<file path="config.mk">
export PLATFORM = asap7
export DESIGN_NAME = uart_tx_fifo
export DESIGN_NICKNAME = d
export VERILOG_FILES = /design/src/rtl/uart_tx_fifo.sv
export SDC_FILE = /design/constraint.sdc
export NUM_CORES = 1
export LEC_CHECK = 0
export ABC_AREA = 1
export BUFFER_PORTS_ARGS = -buffer_cell BUFx4_ASAP7_75t_R
export CORE_ASPECT_RATIO = 0.8
export CORE_MARGIN = 1.2
export CORE_UTILIZATION = 60
export CORNER = WC
export DETAILED_ROUTE_END_ITERATION = 8
export PLACE_DENSITY = 0.82
export SLEW_MARGIN = 20
export SYNTH_ARGS = -nofsm -noshare
export SYNTH_HDL_FRONTEND = slang
export SYNTH_SLANG_ARGS = --single-unit
</file>
<file path="constraint.sdc">
# times in ps, capacitances in fF
create_clock -name clk -period 670 [get_ports clk]
set_input_delay 33.5 -clock clk [delete_from_list [all_inputs] [get_ports clk]]
set_output_delay 33.5 -clock clk [all_outputs]
set_load 3 [all_outputs]
</file>
<file path="src/rtl/uart_tx_fifo.sv">
// -----------------------------------------------------------------------------
// uart_tx_fifo
//   UART transmitter with an input FIFO. Words pushed with a valid/ready
//   handshake are queued, then sent one frame each:
//   start(0), DW data bits, optional parity, stop bits (1), optional idle gap (1).
//   Frames for queued words follow each other with no idle cycle in between.
//
// Parameters
//   CLK_DIV     clk cycles per UART bit (>= 2)
//   DW          data bits per frame (5..9)
//   PARITY      0 = none, 1 = even (^data), 2 = odd (~^data)
//   MSB_FIRST   1 = bit DW-1 first, 0 = bit 0 first
//   STOP_BITS   stop bits, 1 or 2
//   IDLE_GAP    extra idle bit periods after the stop bits, 0..3
//   FIFO_DEPTH  FIFO entries, power of 2, >= 2
//
// Ports
//   clk       in   system clock, rising edge
//   rst       in   asynchronous active-high reset
//   tx_data   in   word to transmit
//   tx_vld    in   tx_data valid
//   tx_rdy    out  FIFO can accept (push on tx_vld & tx_rdy)
//   uart_tx   out  registered serial line, idle high
//   busy      out  frame in progress
//   fifo_cnt  out  current FIFO occupancy
// -----------------------------------------------------------------------------
module uart_tx_fifo #(
    parameter int CLK_DIV    = 868,
    parameter int DW         = 8,
    parameter int PARITY     = 1,
    parameter int MSB_FIRST  = 1,
    parameter int STOP_BITS  = 1,
    parameter int IDLE_GAP   = 1,
    parameter int FIFO_DEPTH = 8
) (
    input  logic                          clk,
    input  logic                          rst,
    input  logic [DW-1:0]                 tx_data,
    input  logic                          tx_vld,
    output logic                          tx_rdy,
    output logic                          uart_tx,
    output logic                          busy,
    output logic [$clog2(FIFO_DEPTH):0]   fifo_cnt
);

    localparam int AW = $clog2(FIFO_DEPTH);
    localparam int TW = $clog2(CLK_DIV);
    localparam int BW = 4;

    localparam logic [TW-1:0] TMR_LAST  = TW'(CLK_DIV - 1);
    localparam logic [BW-1:0] DATA_LAST = BW'(DW - 1);
    localparam logic [BW-1:0] STOP_LAST = BW'(STOP_BITS - 1);
    localparam logic [BW-1:0] GAP_LAST  = BW'(IDLE_GAP - 1);
    localparam logic [AW:0]   CNT_FULL  = (AW + 1)'(FIFO_DEPTH);

    localparam logic [2:0] S_IDLE  = 3'd0;
    localparam logic [2:0] S_START = 3'd1;
    localparam logic [2:0] S_DATA  = 3'd2;
    localparam logic [2:0] S_PAR   = 3'd3;
    localparam logic [2:0] S_STOP  = 3'd4;
    localparam logic [2:0] S_GAP   = 3'd5;

    // FIFO storage and bookkeeping
    logic [DW-1:0] r_mem [FIFO_DEPTH];
    logic [AW-1:0] r_wr_ptr;
    logic [AW-1:0] r_rd_ptr;
    logic [AW:0]   r_cnt;

    // Transmit FSM state
    logic [2:0]    r_state;
    logic [TW-1:0] r_tmr;
    logic [BW-1:0] r_bit_cnt;
    logic [DW-1:0] r_shift;
    logic          r_par;
    logic          r_tx;

    logic          w_push;
    logic          w_pop;
    logic          w_empty;
    logic          w_tc;
    logic          w_frame_end;
    logic [DW-1:0] w_head;
    logic          w_head_par;
    logic          w_out_bit;
    logic [DW-1:0] w_shift_next;

    assign tx_rdy   = (r_cnt != CNT_FULL);
    assign fifo_cnt = r_cnt;
    assign uart_tx  = r_tx;
    assign busy     = (r_state != S_IDLE);

    assign w_push  = tx_vld & tx_rdy;
    assign w_empty = (r_cnt == '0);
    assign w_tc    = (r_tmr == TMR_LAST);
    assign w_head  = r_mem[r_rd_ptr];

    assign w_head_par = (PARITY == 2) ? ~^w_head : ^w_head;

    // Last timer tick of the frame's final high period (stop or gap).
    assign w_frame_end = w_tc &&
        (((r_state == S_STOP) && (r_bit_cnt == STOP_LAST) && (IDLE_GAP == 0)) ||
         ((r_state == S_GAP)  && (r_bit_cnt == GAP_LAST)));

    // Pop from idle, or directly at frame end so queued frames abut.
    assign w_pop = !w_empty && ((r_state == S_IDLE) || w_frame_end);

    // Next data bit always sits at the head of the shift register.
    assign w_out_bit    = (MSB_FIRST != 0) ? r_shift[DW-1] : r_shift[0];
    assign w_shift_next = (MSB_FIRST != 0) ? {r_shift[DW-2:0], 1'b0}
                                           : {1'b0, r_shift[DW-1:1]};

    // NOTE: storage array has no reset; only pointers and count define validity.
    always_ff @(posedge clk) begin
        if (w_push) begin
            r_mem[r_wr_ptr] <= tx_data;
        end
    end

    // NOTE: sequential state uses non-blocking assignments so every register
    // samples pre-edge values regardless of statement order.
    always_ff @(posedge clk or posedge rst) begin
        if (rst) begin
            r_wr_ptr <= '0;
            r_rd_ptr <= '0;
            r_cnt    <= '0;
        end else begin
            if (w_push) begin
                r_wr_ptr <= r_wr_ptr + AW'(1);
            end
            if (w_pop) begin
                r_rd_ptr <= r_rd_ptr + AW'(1);
            end
            case ({w_push, w_pop})
                2'b10:   r_cnt <= r_cnt + (AW + 1)'(1);
                2'b01:   r_cnt <= r_cnt - (AW + 1)'(1);
                default: r_cnt <= r_cnt;
            endcase
        end
    end

    always_ff @(posedge clk or posedge rst) begin
        if (rst) begin
            r_state   <= S_IDLE;
            r_tmr     <= '0;
            r_bit_cnt <= '0;
            r_shift   <= '0;
            r_par     <= 1'b0;
            r_tx      <= 1'b1;
        end else begin
            if (r_state != S_IDLE) begin
                if (!w_tc) begin
                    r_tmr <= r_tmr + TW'(1);
                end else begin
                    r_tmr <= '0;
                    case (r_state)
                        S_START: begin
                            r_state   <= S_DATA;
                            r_bit_cnt <= '0;
                            r_tx      <= w_out_bit;
                            r_shift   <= w_shift_next;
                        end
                        S_DATA: begin
                            if (r_bit_cnt != DATA_LAST) begin
                                r_bit_cnt <= r_bit_cnt + BW'(1);
                                r_tx      <= w_out_bit;
                                r_shift   <= w_shift_next;
                            end else if (PARITY != 0) begin
                                r_state <= S_PAR;
                                r_tx    <= r_par;
                            end else begin
                                r_state   <= S_STOP;
                                r_bit_cnt <= '0;
                                r_tx      <= 1'b1;
                            end
                        end
                        S_PAR: begin
                            r_state   <= S_STOP;
                            r_bit_cnt <= '0;
                            r_tx      <= 1'b1;
                        end
                        S_STOP: begin
                            if (r_bit_cnt != STOP_LAST) begin
                                r_bit_cnt <= r_bit_cnt + BW'(1);
                            end else if (IDLE_GAP != 0) begin
                                r_state   <= S_GAP;
                                r_bit_cnt <= '0;
                            end else begin
                                r_state <= S_IDLE;
                            end
                        end
                        S_GAP: begin
                            if (r_bit_cnt != GAP_LAST) begin
                                r_bit_cnt <= r_bit_cnt + BW'(1);
                            end else begin
                                r_state <= S_IDLE;
                            end
                        end
                        default: begin
                            r_state <= S_IDLE;
                            r_tx    <= 1'b1;
                        end
                    endcase
                end
            end

            // NOTE: a later non-blocking assignment to the same register wins,
            // so a pop here overrides the frame-end return to IDLE above.
            if (w_pop) begin
                r_state <= S_START;
                r_tmr   <= '0;
                r_shift <= w_head;
                r_par   <= w_head_par;
                r_tx    <= 1'b0;
            end
        end
    end

endmodule

</file>
<file path="asap7_excerpts/config.mk">
# From asap7/config.mk (excerpt)
# A value set with ?= is a default, which the design's own settings replace.
export DONT_USE_CELLS          = *x1p*_ASAP7* *xp*_ASAP7*
export DONT_USE_CELLS          += SDF* ICG*
export PLACE_DENSITY ?= 0.60
export MIN_ROUTING_LAYER       ?= M2
export MIN_CLK_ROUTING_LAYER   ?= M4
export MAX_ROUTING_LAYER       ?= M7
</file>
<file path="asap7_excerpts/tech.lef">
# From asap7/lef/asap7_tech_1x_201209.lef (excerpt)
LAYER M2
  TYPE ROUTING ;
  DIRECTION HORIZONTAL ;
  WIDTH 0.018 ;
  PITCH 0.045 0.036 ;
END M2
LAYER M3
  TYPE ROUTING ;
  DIRECTION VERTICAL ;
  PITCH 0.036 ;
  WIDTH 0.018 ;
END M3
LAYER M4
  TYPE ROUTING ;
  DIRECTION HORIZONTAL ;
  PITCH 0.048 ;
  WIDTH 0.024 ;
END M4
LAYER M5
  TYPE ROUTING ;
  DIRECTION VERTICAL ;
  PITCH 0.048 ;
  WIDTH 0.024 ;
END M5
LAYER M6
  TYPE ROUTING ;
  DIRECTION HORIZONTAL ;
  PITCH 0.064 ;
  WIDTH 0.032 ;
END M6
LAYER M7
  TYPE ROUTING ;
  DIRECTION VERTICAL ;
  PITCH 0.064 ;
  WIDTH 0.032 ;
  TYPE ROUTING ;
  DIRECTION VERTICAL ;
END M7
# From asap7/lef/asap7sc7p5t_28_R_1x_220121a.lef (excerpt)
SITE asap7sc7p5t
  CLASS CORE ;
  SIZE 0.054 BY 0.270 ;
END asap7sc7p5t
</file>
<file path="asap7_excerpts/setRC.tcl">
# From asap7/setRC.tcl (excerpt)
# Resistance in kohm and capacitance in fF, per um of wire. Final timing uses extracted values instead.
set_layer_rc -layer M2 -resistance 4.62311E-02 -capacitance 1.84542E-01
set_layer_rc -layer M3 -resistance 3.63251E-02 -capacitance 1.53955E-01
set_layer_rc -layer M4 -resistance 2.03083E-02 -capacitance 1.89434E-01
set_layer_rc -layer M5 -resistance 1.93005E-02 -capacitance 1.71593E-01
set_layer_rc -layer M6 -resistance 1.18619E-02 -capacitance 1.76146E-01
set_layer_rc -layer M7 -resistance 1.25311E-02 -capacitance 1.47030E-01
set_wire_rc -signal -resistance 3.23151E-02 -capacitance 1.73323E-01
set_wire_rc -clock -resistance 5.13971E-02 -capacitance 1.44549E-01
</file>
<file path="asap7_excerpts/cells.lib">
/* Excerpt of the cell library that the flow read, with its values unchanged. It holds, for a
   selection of cell families, the type with the most total area after synthesis of run 1. Some
   cells of the worst setup path after layout of run 1 are included. Some of that path's arcs have
   their delay table, in full. Where several tables fit an arc's edges, the slowest sets its delay;
   tables that set no delay on this path are left out. Further tables are examples, with their first
   few index points only. All files have the units and conditions of the first. Everything else is
   left out. */
/* asap7/lib/NLDM/asap7sc7p5t_AO_RVT_SS_nldm_211120.lib.gz */
library (asap7sc7p5t_AO_RVT_SS_nldm_211120) {
  delay_model : table_lookup;
  capacitive_load_unit (1,ff);
  leakage_power_unit : "1pW";
  time_unit : "1ps";
  voltage_unit : "1V";
  input_threshold_pct_fall : 50;
  input_threshold_pct_rise : 50;
  nom_temperature : 100;
  nom_voltage : 0.63;
  output_threshold_pct_fall : 50;
  output_threshold_pct_rise : 50;
  slew_lower_threshold_pct_fall : 10;
  slew_lower_threshold_pct_rise : 10;
  slew_upper_threshold_pct_fall : 90;
  slew_upper_threshold_pct_rise : 90;
  operating_conditions (PVT_0P63V_100C) {
    process : 1;
    temperature : 100;
    voltage : 0.63;
  }
  lu_table_template (delay_template_7x7_x1) {
    variable_1 : input_net_transition;
    variable_2 : total_output_net_capacitance;
  }
  cell (AO21x1_ASAP7_75t_R) {
    area : 0.08748;
    leakage_power () {
      value : 1595.57;
    }
    pin (Y) {
      direction : output;
      function : "(A1 * A2) + (B)";
    }
    pin (A1) {
      direction : input;
      capacitance : 0.514506;
    }
    pin (A2) {
      direction : input;
      capacitance : 0.528252;
    }
    pin (B) {
      direction : input;
      capacitance : 0.529141;
    }
  }
  cell (AOI22x1_ASAP7_75t_R) {
    area : 0.1458;
    pin (Y) {
      direction : output;
      function : "(!A1 * !B1) + (!A1 * !B2) + (!A2 * !B1) + (!A2 * !B2)";
      timing () {
        related_pin : "B1";
        timing_sense : negative_unate;
        timing_type : combinational;
        when : "(!A1 * A2 * B2)";
        cell_rise (delay_template_7x7_x1) {
          index_1 ("5, 10, 20, 40, 80, 160, 320");
          index_2 ("0.72, 1.44, 2.88, 5.76, 11.52, 23.04, 46.08");
          values ( \
            "18.035, 22.641, 31.8014, 50.047, 86.5025, 159.339, 304.922", \
            "19.529, 24.1511, 33.3162, 51.5716, 88.0051, 160.867, 306.453", \
            "22.141, 26.7896, 35.9567, 54.2671, 90.6963, 163.615, 309.208", \
            "26.8379, 31.8662, 41.0859, 59.3682, 95.9309, 168.751, 314.319", \
            "33.1966, 39.2999, 50.3458, 69.6549, 106.224, 179.032, 324.694", \
            "41.3811, 49.3934, 62.8459, 86.4371, 126.414, 198.965, 344.865", \
            "52.4308, 62.7285, 80.1178, 109.982, 157.926, 239.971, 387.057" \
          );
        }
      }
    }
    pin (A1) {
      direction : input;
      capacitance : 0.987656;
    }
    pin (A2) {
      direction : input;
      capacitance : 1.12209;
    }
    pin (B1) {
      direction : input;
      capacitance : 0.901128;
    }
    pin (B2) {
      direction : input;
      capacitance : 1.03835;
    }
  }
}
/* asap7/lib/NLDM/asap7sc7p5t_INVBUF_RVT_SS_nldm_220122.lib.gz */
library (asap7sc7p5t_INVBUF_RVT_SS_nldm_211120) {
  lu_table_template (delay_template_7x7_x1) {
    variable_1 : input_net_transition;
    variable_2 : total_output_net_capacitance;
  }
  cell (BUFx2_ASAP7_75t_R) {
    area : 0.0729;
    pin (Y) {
      direction : output;
      function : "A";
      timing () {
        related_pin : "A";
        timing_sense : positive_unate;
        timing_type : combinational;
        cell_fall (delay_template_7x7_x1) {
          index_1 ("5, 10, 20, 40, 80, 160, 320");
          index_2 ("1.44, 2.88, 5.76, 11.52, 23.04, 46.08, 92.16");
          values ( \
            "27.6902, 32.3373, 40.2369, 54.6986, 82.7959, 138.678, 250.223", \
            "29.3422, 33.9744, 41.8852, 56.3616, 84.4575, 140.361, 251.908", \
            "32.9584, 37.607, 45.5072, 60.0092, 88.1342, 144.035, 255.588", \
            "39.9892, 44.6455, 52.5143, 66.8659, 94.9252, 150.788, 262.339", \
            "51.0861, 56.051, 64.2226, 78.8034, 106.827, 162.144, 273.686", \
            "65.5947, 71.0918, 79.6918, 94.6481, 122.853, 178.479, 288.892", \
            "84.2326, 90.3932, 99.7744, 115.247, 143.56, 199.475, 310.949" \
          );
        }
      }
    }
    pin (A) {
      direction : input;
      capacitance : 0.5065;
    }
  }
}
/* asap7/lib/NLDM/asap7sc7p5t_OA_RVT_SS_nldm_211120.lib.gz */
library (asap7sc7p5t_OA_RVT_SS_nldm_211120) {
  cell (OAI21x1_ASAP7_75t_R) {
    area : 0.11664;
    leakage_power () {
      value : 1909.21;
    }
    pin (Y) {
      direction : output;
      function : "(!A1 * !A2) + (!B)";
    }
    pin (A1) {
      direction : input;
      capacitance : 1.02824;
    }
    pin (A2) {
      direction : input;
      capacitance : 0.874367;
    }
    pin (B) {
      direction : input;
      capacitance : 1.16756;
    }
  }
}
/* asap7/lib/NLDM/asap7sc7p5t_SEQ_RVT_SS_nldm_220123.lib */
library (asap7sc7p5t_SEQ_RVT_SS_nldm_220123) {
  power_lut_template (passive_power_template_7x1) {
    variable_1 : input_transition_time;
  }
  cell (DFFHQNx1_ASAP7_75t_R) {
    area : 0.2916;
    leakage_power () {
      value : 3148.24;
    }
    pin (QN) {
      direction : output;
      function : "IQN";
    }
    pin (CLK) {
      direction : input;
      capacitance : 0.446638;
      internal_power () {
        when : "(!D * !QN)";
        fall_power (passive_power_template_7x1) {
          index_1 ("5, 10");
          values ( \
            "0.451302, 0.449199" \
          );
        }
      }
    }
    pin (D) {
      direction : input;
      capacitance : 0.524726;
    }
    ff (IQN,IQNN) {
      clocked_on : "CLK";
      next_state : "!D";
    }
  }
}
/* asap7/lib/NLDM/asap7sc7p5t_SIMPLE_RVT_SS_nldm_211120.lib.gz */
library (asap7sc7p5t_SIMPLE_RVT_SS_nldm_211120) {
  cell (NOR2x1_ASAP7_75t_R) {
    area : 0.08748;
    leakage_power () {
      value : 1352.53;
    }
    pin (Y) {
      direction : output;
      function : "(!A * !B)";
    }
    pin (A) {
      direction : input;
      capacitance : 0.940205;
    }
    pin (B) {
      direction : input;
      capacitance : 0.955654;
    }
  }
}
</file>
### The excerpt's cells in the synthesized netlist of run 1

Cells by type
* DFFHQNx1: number 64, total area 18.662 µm²
* NOR2x1: number 126, total area 11.022 µm²
* AO21x1: number 70, total area 6.124 µm²
* OAI21x1: number 40, total area 4.666 µm²
* BUFx2: number 10, total area 0.729 µm²
* AOI22x1: number 2, total area 0.292 µm²
* other types (29): number 267, total area 36.071 µm²
* total: number 579, total area 77.566 µm²

### Cell delays on the worst setup path of the routed design of run 1

With extracted wires. A load is pins plus wire; the timer also models wire resistance, so a delay can differ from the table's value at that load.

* path type: reg-to-reg
* clock arrival at the launching flip-flop: 96.7 ps

Arc by arc
* DFFASRHQNx1: pins CLK to QN, edges rise to fall, wire delay to the input 0.0 ps, input slew 42.4 ps, load capacitance 4.76 fF, arc delay 130.1 ps, output arrival 226.8 ps
* INVx1: pins A to Y, edges fall to rise, wire delay to the input 0.6 ps, input slew 82.1 ps, load capacitance 2.65 fF, arc delay 48.1 ps, output arrival 275.5 ps
* AND3x1: pins A to Y, edges rise to rise, wire delay to the input 0.2 ps, input slew 58.3 ps, load capacitance 1.12 fF, arc delay 49.6 ps, output arrival 325.3 ps
* NAND2x1: pins A to Y, edges rise to fall, wire delay to the input 0.1 ps, input slew 27.1 ps, load capacitance 1.71 fF, arc delay 20.8 ps, output arrival 346.2 ps
* AOI22x1: pins B1 to Y, edges fall to rise, wire delay to the input 0.3 ps, input slew 25.7 ps, load capacitance 7.20 fF, arc delay 64.1 ps, output arrival 410.6 ps
* NAND2x2: pins B to Y, edges rise to fall, wire delay to the input 1.7 ps, input slew 123.2 ps, load capacitance 2.64 fF, arc delay 32.9 ps, output arrival 445.1 ps
* BUFx2: pins A to Y, edges fall to fall, wire delay to the input 0.2 ps, input slew 40.1 ps, load capacitance 15.88 fF, arc delay 76.0 ps, output arrival 521.4 ps
* AND2x2: pins B to Y, edges fall to fall, wire delay to the input 2.0 ps, input slew 92.0 ps, load capacitance 4.02 fF, arc delay 62.5 ps, output arrival 585.9 ps
* NAND2x1: pins B to Y, edges fall to rise, wire delay to the input 0.4 ps, input slew 31.1 ps, load capacitance 1.03 fF, arc delay 23.0 ps, output arrival 609.3 ps
* NAND2x1: pins B to Y, edges rise to fall, wire delay to the input 0.1 ps, input slew 25.3 ps, load capacitance 1.46 fF, arc delay 18.8 ps, output arrival 628.2 ps
* XOR2x1: pins A to Y, edges fall to rise, wire delay to the input 0.1 ps, input slew 21.3 ps, load capacitance 0.65 fF, arc delay 19.1 ps, output arrival 647.4 ps

* arrival: 647.4 ps
* required time: 739.9 ps
* path slack: 92.5 ps

==> impl_metrics.toml, run 1 <==
[route]
first_pass_iters = 5
post_drt_wl_per_cell_um = 1.757
wirelength_um = 1251
route.vias.total = 4970
drc = 0
final_antenna_net_count = 0
initialDrtViolationCount = 74
viasPerCell = 6.980

[cells_and_area]
fin_util = 0.6654
nets = 645
num_antenna_cells = 0
drive_gt1_frac = 0.1834
areaGrowthSynthToFinish_pct = 8.289

[global_routing]
grtUsagem3 = 0.1574
grt_max_degree = 38
grt_pass1_wl_um = 2105
grt_usage = 0.08307
grt.overflow.total = 0
grt_pass1_vias = 4448
grt-busiest-layer = "M2"
grt_use_m4 = 0.02420
grt_util_m2 = 0.2065

[timing]
max_freq_ghz = 1.732
rsz0062_at_grt = "no"
relSlewSlack = 0.2494
drv_slew = 0
finalCritPeriodShare = 0.8620
fin_setup_tns_ps = 0
setup_viol = 0
tightest_slew_ps = 240.2
finClkSkew_ps = 7.212
hold_viol_final = 0
fin_crit_ps = 577.5

[critical_path]
crit_chain = "INVx1 -> AND3x1 -> NAND2x1 -> AOI22x1 -> NAND2x2 -> BUFx2 -> AND2x2 -> NAND2x1 -> NAND2x1 -> XOR2x1"
r2r_slack_ps = 92
path_common_cell = "NAND2x1"
worstPathMaxFanout = 22
cp_slowest_stage_delay_ps = 130
cp-end-kind = "register"
crit_path_start_kind = "register"
cp_slowest_cell = "DFFASRHQNx1"
r2r_end = "fifo_cnt[3]$_DFFE_PP0P_"
path_class = "register to register"
arrival_ps = 647
crit_required_ps = 740
reg2reg_from = "r_state[2]$_DFFE_PP0P_"
worstRegToRegCells = 10

[floorplanning]
die_h_um = 12.57
die_area_um2 = 190.0
core_um2 = 126.2
ios = 18
die_w_um = 15.11
fp-row-count = 37
initial_core_util = 0.6145

[synth]
async_flop_share = 0.3663
synth_top_area_frac = 0.2406
synth_area_leader_cell = "DFFHQNx1"
synthCells = 579
ys_warn_count = 1
synthFlopType = "DFFHQNx1"
syn-mean-instance-area_um2 = 0.1340
ys_seq_area_frac = 0.4214
synth.area.top_cells = "DFFHQNx1, DFFASRHQNx1, NOR2x1, AO21x1, OAI21x1"
synth_area_um2 = 77.57
synth_cell_types = 35
synth-seq-cells = 101

[place]
io_buffers = 17
post-dp-hpwl_um = 864.9
gp_congestion = 0.5472

[min_path]
hold_path_end = "r_mem[1][3]$_DFFE_PP_"
hold_path_depth = 3
hold_class = "input pin to register"
worstHoldStart = "tx_data[3]"

[pwr]
power-per-cell-area_mw_per_mm2 = 6685
vdd_ir_drop_max_mv = 2.098
leakagePower_uw = 0.9150

[status]
status = "finished, final reports clean"

[cts]
cts_sinks = 101
ctsHoldBuffers = 8
cts_inserted_buffers = 9
ctsResizeCount = 0
ctsRootBufferMaster = "BUFx4"
clockBufferDepth = 2
cts_setup_buffers = 0
tritoncts = "done"
worstSkewPairLatency_ps = 98
cts_max_level = 3
clkTransAtPathRegs_ps = 45

[flow_run]
drv_cap = 0
per-stage QoR:
stage / hold slack, ps / area [um^2] / total power, uW / setup WS (ps) / instances
floorplan: 46.22 / 79.14 / 453.9 / 145.9 / 615
global placement: 82.32 / 80.48 / 471.5 / 108.5 / 681
detailed placement: 82.66 / 80.48 / 474.7 / 102.4 / 681
CTS: 2.680 / 83.14 / 561.2 / 96.61 / 705
global route: 2.694 / 84.00 / 580.2 / 66.89 / 712
finish: 9.102 / 84.00 / 561.5 / 92.49 / 712
routing by layer:
metal	wire, um	up-vias
M7	0	-
M2	524	2752
M6	3	0
M1	-	1956
M5	19	3
M4	99	20
M3	605	239
Yosys cell counts (6+ instances only):
master       count
OAI21x1         40
NAND2x1         33
BUFx3           11
OA21x2          17
AO21x1          70
AOI21x1         23
AND3x1          27
XOR2x2          14
DFFASRHQNx1     37
NOR2x1         126
AND2x2          10
OR3x1            6
INVx1           40
BUFx2           10
DFFHQNx1        64
OAI22x1          8
INVx2            6
worst max-delay path by stage:
stage	startpoint	endpoint	slack, ps	cells past startpoint
after floorplan	r_state[2]$_DFFE_PP0P_	fifo_cnt[2]$_DFFE_PP0P_	146	10
after global placement	r_bit_cnt[0]$_DFFE_PP0P_	fifo_cnt[3]$_DFFE_PP0P_	109	10
after detailed placement	r_bit_cnt[0]$_DFFE_PP0P_	fifo_cnt[3]$_DFFE_PP0P_	102	10
after CTS	r_state[2]$_DFFE_PP0P_	fifo_cnt[3]$_DFFE_PP0P_	97	10
after global routing	r_state[2]$_DFFE_PP0P_	fifo_cnt[3]$_DFFE_PP0P_	67	10
final	r_state[2]$_DFFE_PP0P_	fifo_cnt[3]$_DFFE_PP0P_	92	10
sequential cells by signal, summed over array words and instances (netlist names):
register	count
r_par	1
r_rd_ptr	3
r_bit_cnt	4
r_mem	64
fifo_cnt	4
r_wr_ptr	3
r_state	3
r_tmr	10
uart_tx	1
r_shift	8
kinds of logic (layout without fill, tap and decap cells):
family,count (synthesis),after routing,share of synthesized area
AND/OR/NAND/NOR,220,220,0.2545
AO/OA/AOI/OAI,164,164,0.2216
flip-flops,101,101,0.4214
buffers and inverters,76,99,0.06579
XOR/XNOR,16,16,0.03346
adder cells (fa/ha/maj),1,1,0.002632
other,1,37,0.0005639
where the power goes:
group / internal (uW) / switching [uW]
combinational: 117 / 96.0
sequential: 218 / 40.9
clock: 41.8 / 46.9
layout make-up:
cell class / instances / area, um^2
tap: 74 / 2.158
sequential: 101 / 32.69
tie: 37 / 1.618
timing repair buffer: 37 / 3.601
multi-input combinational: 401 / 39.73
fill: 626 / 42.24
clock inverter: 3 / 0.2770
clock buffer: 13 / 1.793
inverter: 46 / 2.129
critical path, delay by kind of cell, from the launching register on:
family / cells / cell delay (ps)
simple gates: 6 / 208
xor+xnor: 1 / 19
flops: 1 / 130
buf+inv: 2 / 124
compound gates: 1 / 64
layout by cell type (no fill, tap or decap), types with 2 or more instances in the layout:
cell           n
AND3x2         3
BUFx2         14
BUFx4         26
BUFx10         3
AOI21x1       23
NOR2x2         3
OAI22x1        8
AND4x1         4
INVx2          9
OA211x2        3
BUFx4f         4
NAND2x1       33
AOI22x1        2
XOR2x2        14
NAND2x2        2
XOR2x1         2
AND3x1        27
OA21x2        17
NOR2x1       126
DFFASRHQNx1   37
AO21x1        70
INVx1         38
TIEHIx1       37
AND2x2        10
OR3x1          6
OR2x2          3
OAI21x1       40
DFFHQNx1      64
No activity file was read; power rests on OpenSTA's default activity.
==> run 2, diff against run 1 <==
==> constraint.sdc (replaced) <==
# times in ps, capacitances in fF
create_clock -name clk -period 670 [get_ports clk]
set_input_delay 100.5 -clock clk [delete_from_list [all_inputs] [get_ports clk]]
set_output_delay 100.5 -clock clk [all_outputs]
set_load 3 [all_outputs]
==> run 2 against run 1 <==
  * Setup slack got worse by 0.13 ps
  * Combinational power about the same
  * Worst hold slack improved by 7.2 ps
  * Clock power about the same
  * Flip-flop and latch count unchanged
  * Critical endpoint unchanged
  * Largest cell class unchanged
==> impl_metrics.toml, run 2 (synthesis gave the netlist of run 1 again) <==
[status]
status = "finished, final reports clean"

[timing]
setup_viol = 0
relSlewSlack = 0.2603
fin_ws_ps = 92.36
max_freq_ghz = 1.731
rsz0062_at_grt = "no"
fin_setup_tns_ps = 0
fin_crit_ps = 577.6
holdWs_ps = 16.32
finalCritPeriodShare = 0.8622
hold_viol_final = 0
tightest_slew_ps = 236.7
drv_slew = 0
finClkSkew_ps = 7.312

[critical_path]
path_common_cell = "NAND2x1"
crit_start = "r_state[2]$_DFFE_PP0P_"
crit_chain = "INVx1 -> AND3x1 -> NAND2x1 -> AOI22x1 -> NAND2x2 -> BUFx2 -> AND2x2 -> NAND2x1 -> NAND2x1 -> XOR2x1"
r2r_end = "fifo_cnt[3]$_DFFE_PP0P_"
cp_slowest_stage_delay_ps = 130
cp_slowest_cell = "DFFASRHQNx1"
arrival_ps = 648
worstRegToRegCells = 10
worstPathMaxFanout = 22
crit_required_ps = 740
r2r_slack_ps = 92
path_class = "register to register"
crit_path_start_kind = "register"
cp-end-kind = "register"
reg2reg_from = "r_state[2]$_DFFE_PP0P_"

[cts]
worstSkewPairLatency_ps = 98
tritoncts = "done"
cts_setup_buffers = 0
cts_max_level = 3
ctsResizeCount = 0
cts_sinks = 101
clockBufferDepth = 2
cts_inserted_buffers = 9
clkTransAtPathRegs_ps = 44
ctsRootBufferMaster = "BUFx4"
ctsHoldBuffers = 0

[place]
post-dp-hpwl_um = 864.9
gp_congestion = 0.5472
io_buffers = 17
post-place-ws_ps = 102.4

[cells_and_area]
areaGrowthSynthToFinish_pct = 7.255
nets = 634
biggestRegsByFlops = "r_mem (64), r_tmr (10), r_shift (8)"
drive_gt1_frac = 0.1691
largest_reg_flops = 64
num_antenna_cells = 0
layout_common_cells = "NOR2x1, AO21x1, DFFHQNx1"
regMostFlops = "r_mem"
final_common_cell = "NOR2x1"
fin_util = 0.6590

[min_path]
hold_class = "input pin to async pin"

[floorplanning]
die_w_um = 15.11
die_h_um = 12.57
die_area_um2 = 190.0
initial_core_util = 0.6145
fp-row-count = 37
ios = 18
core_um2 = 126.2

[pwr]
p_comb_frac = 0.379
power_switching_uw = 183.6
p_sw_frac = 0.3275
power-per-cell-area_mw_per_mm2 = 6741
p_total_uw = 560.8
vdd_ir_drop_max_mv = 2.102
power.share.sequential = 0.463
clkPwrFrac = 0.158
p_int_uw = 376.2
leakagePower_uw = 0.9046

[route]
viasPerCell = 7.013
final_antenna_net_count = 0
route.vias.total = 4916
initialDrtViolationCount = 66
wirelength_um = 1243
post_drt_wl_per_cell_um = 1.773
drc = 0
first_pass_iters = 5

[global_routing]
grt_pass1_wl_um = 2097
grt_pass1_vias = 4411
grt_max_degree = 38
grt.overflow.total = 0
grt_usage = 0.08282

[flow_run]
drv_cap = 0
==> run 2: worst max-delay path by stage <==
| stage | endpoint | slack, ps | cells after the start |
|---|---|---|---|
| after CTS | fifo_cnt[3]$_DFFE_PP0P_ | 97 | 10 |
| after global placement | fifo_cnt[3]$_DFFE_PP0P_ | 109 | 10 |
| final | fifo_cnt[3]$_DFFE_PP0P_ | 92 | 10 |
| after floorplan | fifo_cnt[2]$_DFFE_PP0P_ | 146 | 10 |
| after detailed placement | fifo_cnt[3]$_DFFE_PP0P_ | 102 | 10 |
| after global routing | fifo_cnt[3]$_DFFE_PP0P_ | 67 | 10 |
==> run 2: critical path: cells and delay by family (launching register included) <==
family / cells / cell delay, ps
AOI/OAI and AO/OA: 1 / 64
DFF: 1 / 130
xor gates and xnor gates: 1 / 19
buffers and inverters: 2 / 124
and+or+nand+nor: 6 / 208
==> run 2: cell type report <==
| class | count | area [um^2] |
|---|---|---|
| fillers | 630 | 43.04 |
| multi-input cells | 401 | 39.73 |
| flip-flops and latches | 101 | 32.69 |
| repair buffers | 26 | 2.799 |
| well taps | 74 | 2.158 |
| inverters | 46 | 2.129 |
| clock buffers | 13 | 1.793 |
| tie cells | 37 | 1.618 |
| clock inverters | 3 | 0.2770 |
==> run 2: routing by layer <==
layer	share of wire	wire, um	GRT usage
M2	0.42	522	0.2063
M3	0.48	599	0.1561
M4	0.080	99	0.02420
M5	0.017	21	0.01879
M6	0	0	0
M7	0	0	0
==> run 2: metrics by stage <==
stage	cells	cell area (um^2)
floorplan	615	79.14
CTS	697	82.55
detailed placement	681	80.48
finish	701	83.19
global placement	681	80.48
global route	701	83.19
==> run 2: power groups by stage <==
stage / clock network [uW] / registers [uW] / logic, uW
after floorplan: 0 / 261 / 193
after global placement: 0 / 264 / 207
after detailed placement: 0 / 265 / 210
after CTS: 90.0 / 260 / 211
after global routing: 93.8 / 262 / 223
final: 88.9 / 259 / 213
==> run 3, diff against run 2 <==
--- a/config.mk
+++ b/config.mk
@@ -12,7 +12,8 @@
 export CORE_UTILIZATION = 60
 export CORNER = WC
 export DETAILED_ROUTE_END_ITERATION = 8
-export PLACE_DENSITY = 0.82
+export GPL_ROUTABILITY_DRIVEN = 0
+export PLACE_DENSITY_LB_ADDON = 0.12
 export SLEW_MARGIN = 20
 export SYNTH_ARGS = -nofsm -noshare
 export SYNTH_HDL_FRONTEND = slang
==> run 3 against run 2 <==
  * Critical path depth decreased by 1
  * Fmax decreased by 0.44%
  * First-iteration DRC count increased by 61%
  * Via count decreased by 1.2%
  * Global-route usage increased by 0.30 points
  * Largest power group unchanged
==> impl_metrics.toml, run 3 (synthesis gave the netlist of run 1 again) <==
[timing]
max_freq_ghz = 1.724
hold_viol_final = 0
fin_crit_ps = 580.2
rsz0062_at_grt = "no"
holdWs_ps = 16.03
drv_slew = 0
finalCritPeriodShare = 0.8660
fin_setup_tns_ps = 0
tightest_slew_ps = 247.4
setup_viol = 0
finClkSkew_ps = 7.999
relSlewSlack = 0.2270

[critical_path]
crit_buf_inv = 1
r2r_slack_ps = 90
cp-end-kind = "register"
cp_slowest_cell = "DFFASRHQNx1"
crit_cells = 9
reg2reg_from = "r_bit_cnt[0]$_DFFE_PP0P_"
crit_start = "r_bit_cnt[0]$_DFFE_PP0P_"
worstPathMaxFanout = 22
r2r_end = "fifo_cnt[0]$_DFFE_PP0P_"
arrival_ps = 652
cp_slowest_stage_delay_ps = 123
crit_path_start_kind = "register"
crit_required_ps = 742
crit_family = "simple AND/OR/NAND/NOR gates"
path_class = "register to register"
crit_chain = "AND2x2 -> AND3x2 -> NAND2x1 -> AOI22x1 -> NAND2x2 -> BUFx2 -> AND2x2 -> NOR2x2 -> XOR2x2"
path_common_cell = "AND2x2"
worstRegToRegCells = 9
cp-endpoint = "fifo_cnt[0]$_DFFE_PP0P_"

[cells_and_area]
biggestRegsByFlops = "r_mem (64), r_tmr (10), r_shift (8)"
stdcell_count = 699
areaGrowthSynthToFinish_pct = 6.766
layout_common_cells = "NOR2x1, AO21x1, DFFHQNx1"
seq_area_um2 = 32.69
fin_area_um2 = 82.81
fin_util = 0.6560
multiInputGateArea_um2 = 39.73
drive_gt1_frac = 0.1664
fillers = 660
final_common_cell = "NOR2x1"
nets = 632
num_antenna_cells = 0
regMostFlops = "r_mem"
largest_reg_flops = 64

[flow_run]
drv_cap = 0

[cts]
tritoncts = "done"
cts_max_level = 3
cts_sinks = 101
cts_setup_buffers = 0
clockBufferDepth = 2
worstSkewPairLatency_ps = 99
clkTransAtPathRegs_ps = 45
ctsResizeCount = 0
cts_inserted_buffers = 9
ctsRootBufferMaster = "BUFx4"
ctsHoldBuffers = 0

[pwr]
leakagePower_uw = 0.8940
vdd_ir_drop_max_mv = 2.329
power-per-cell-area_mw_per_mm2 = 6695

[route]
final_antenna_net_count = 0
post_drt_wl_per_cell_um = 1.857
first_pass_iters = 4
drc = 0
viasPerCell = 6.946
route.vias.total = 4855
initialDrtViolationCount = 106
wirelength_um = 1298

[global_routing]
grt.overflow.total = 0
grt_pass1_vias = 4431
grt_pass1_wl_um = 2140
grt_max_degree = 38
grt_usage = 0.08580

[place]
dp_cells = 681
dpl-instance-area_um2 = 80.51
io_buffers = 17
post-dp-hpwl_um = 889.7

[floorplanning]
die_h_um = 12.57
initial_core_util = 0.6145
die_w_um = 15.11
core_um2 = 126.2
ios = 18
fp-row-count = 37
die_area_um2 = 190.0

[status]
status = "finished, final reports clean"

[min_path]
hold_class = "input pin to async pin"
-- run 3: cell types whose count changed in the layout (fill, tap and decap cells not counted) --
cell    before  now
BUFx4f       4    1
BUFx10       3    2
BUFx2        3    4
BUFx5        1    0
BUFx6f       0    1
INVx3        0    1
-- run 3: layout make-up --
cell class                      instances  share of cell area
Multi-Input combinational cell        401              0.4798
Sequential cell                       101              0.3947
Timing Repair Buffer                   24             0.03134
Tap cell                               74             0.02606
Inverter                               46             0.02570
Tie cell                               37             0.01954
Clock buffer                           12             0.01866
Clock inverter                          4            0.004225
-- run 3: worst min-delay path by stage --
| stage | start | to | slack [ps] | cells past startpoint |
|---|---|---|---|---|
| finish | rst | r_tmr[4]$_DFFE_PP0P_ | 16 | 2 |
| floorplan | r_shift[2]$_DFFE_PP0P_ | r_shift[2]$_DFFE_PP0P_ | 79 | 1 |
| detailed placement | r_shift[6]$_DFFE_PP0P_ | r_shift[6]$_DFFE_PP0P_ | 84 | 1 |
| global placement | r_shift[6]$_DFFE_PP0P_ | r_shift[6]$_DFFE_PP0P_ | 82 | 1 |
| CTS | tx_data[6] | r_mem[7][6]$_DFFE_PP_ | 47 | 2 |
| global route | rst | r_tmr[4]$_DFFE_PP0P_ | 6 | 2 |
-- run 3: where the power goes --
| part | internal (uW) | switching (uW) | total, uW | leakage [uW] |
|---|---|---|---|---|
| clock network | 36.5 | 47.2 | 83.7 | 0.0332 |
| logic | 116 | 95.6 | 212 | 0.576 |
| registers | 218 | 40.6 | 259 | 0.285 |
-- run 3: metrics by stage --
stage	power [uW]	worst slack [ps]
6_report	554.4	89.81
5_1_grt	573.3	71.34
4_1_cts	555.5	92.64
3_5_place_dp	475.2	98.16
3_3_place_gp	472.2	105.2
2_1_floorplan	453.9	145.9
-- run 3: layer usage --
metal	global-route usage	vias up	wire (um)
M1	-	1930	-
M2	0.2205	2684	564
M3	0.1567	214	611
M4	0.02627	27	100
M5	0.01794	0	21
M6	0	0	0
M7	0	-	0
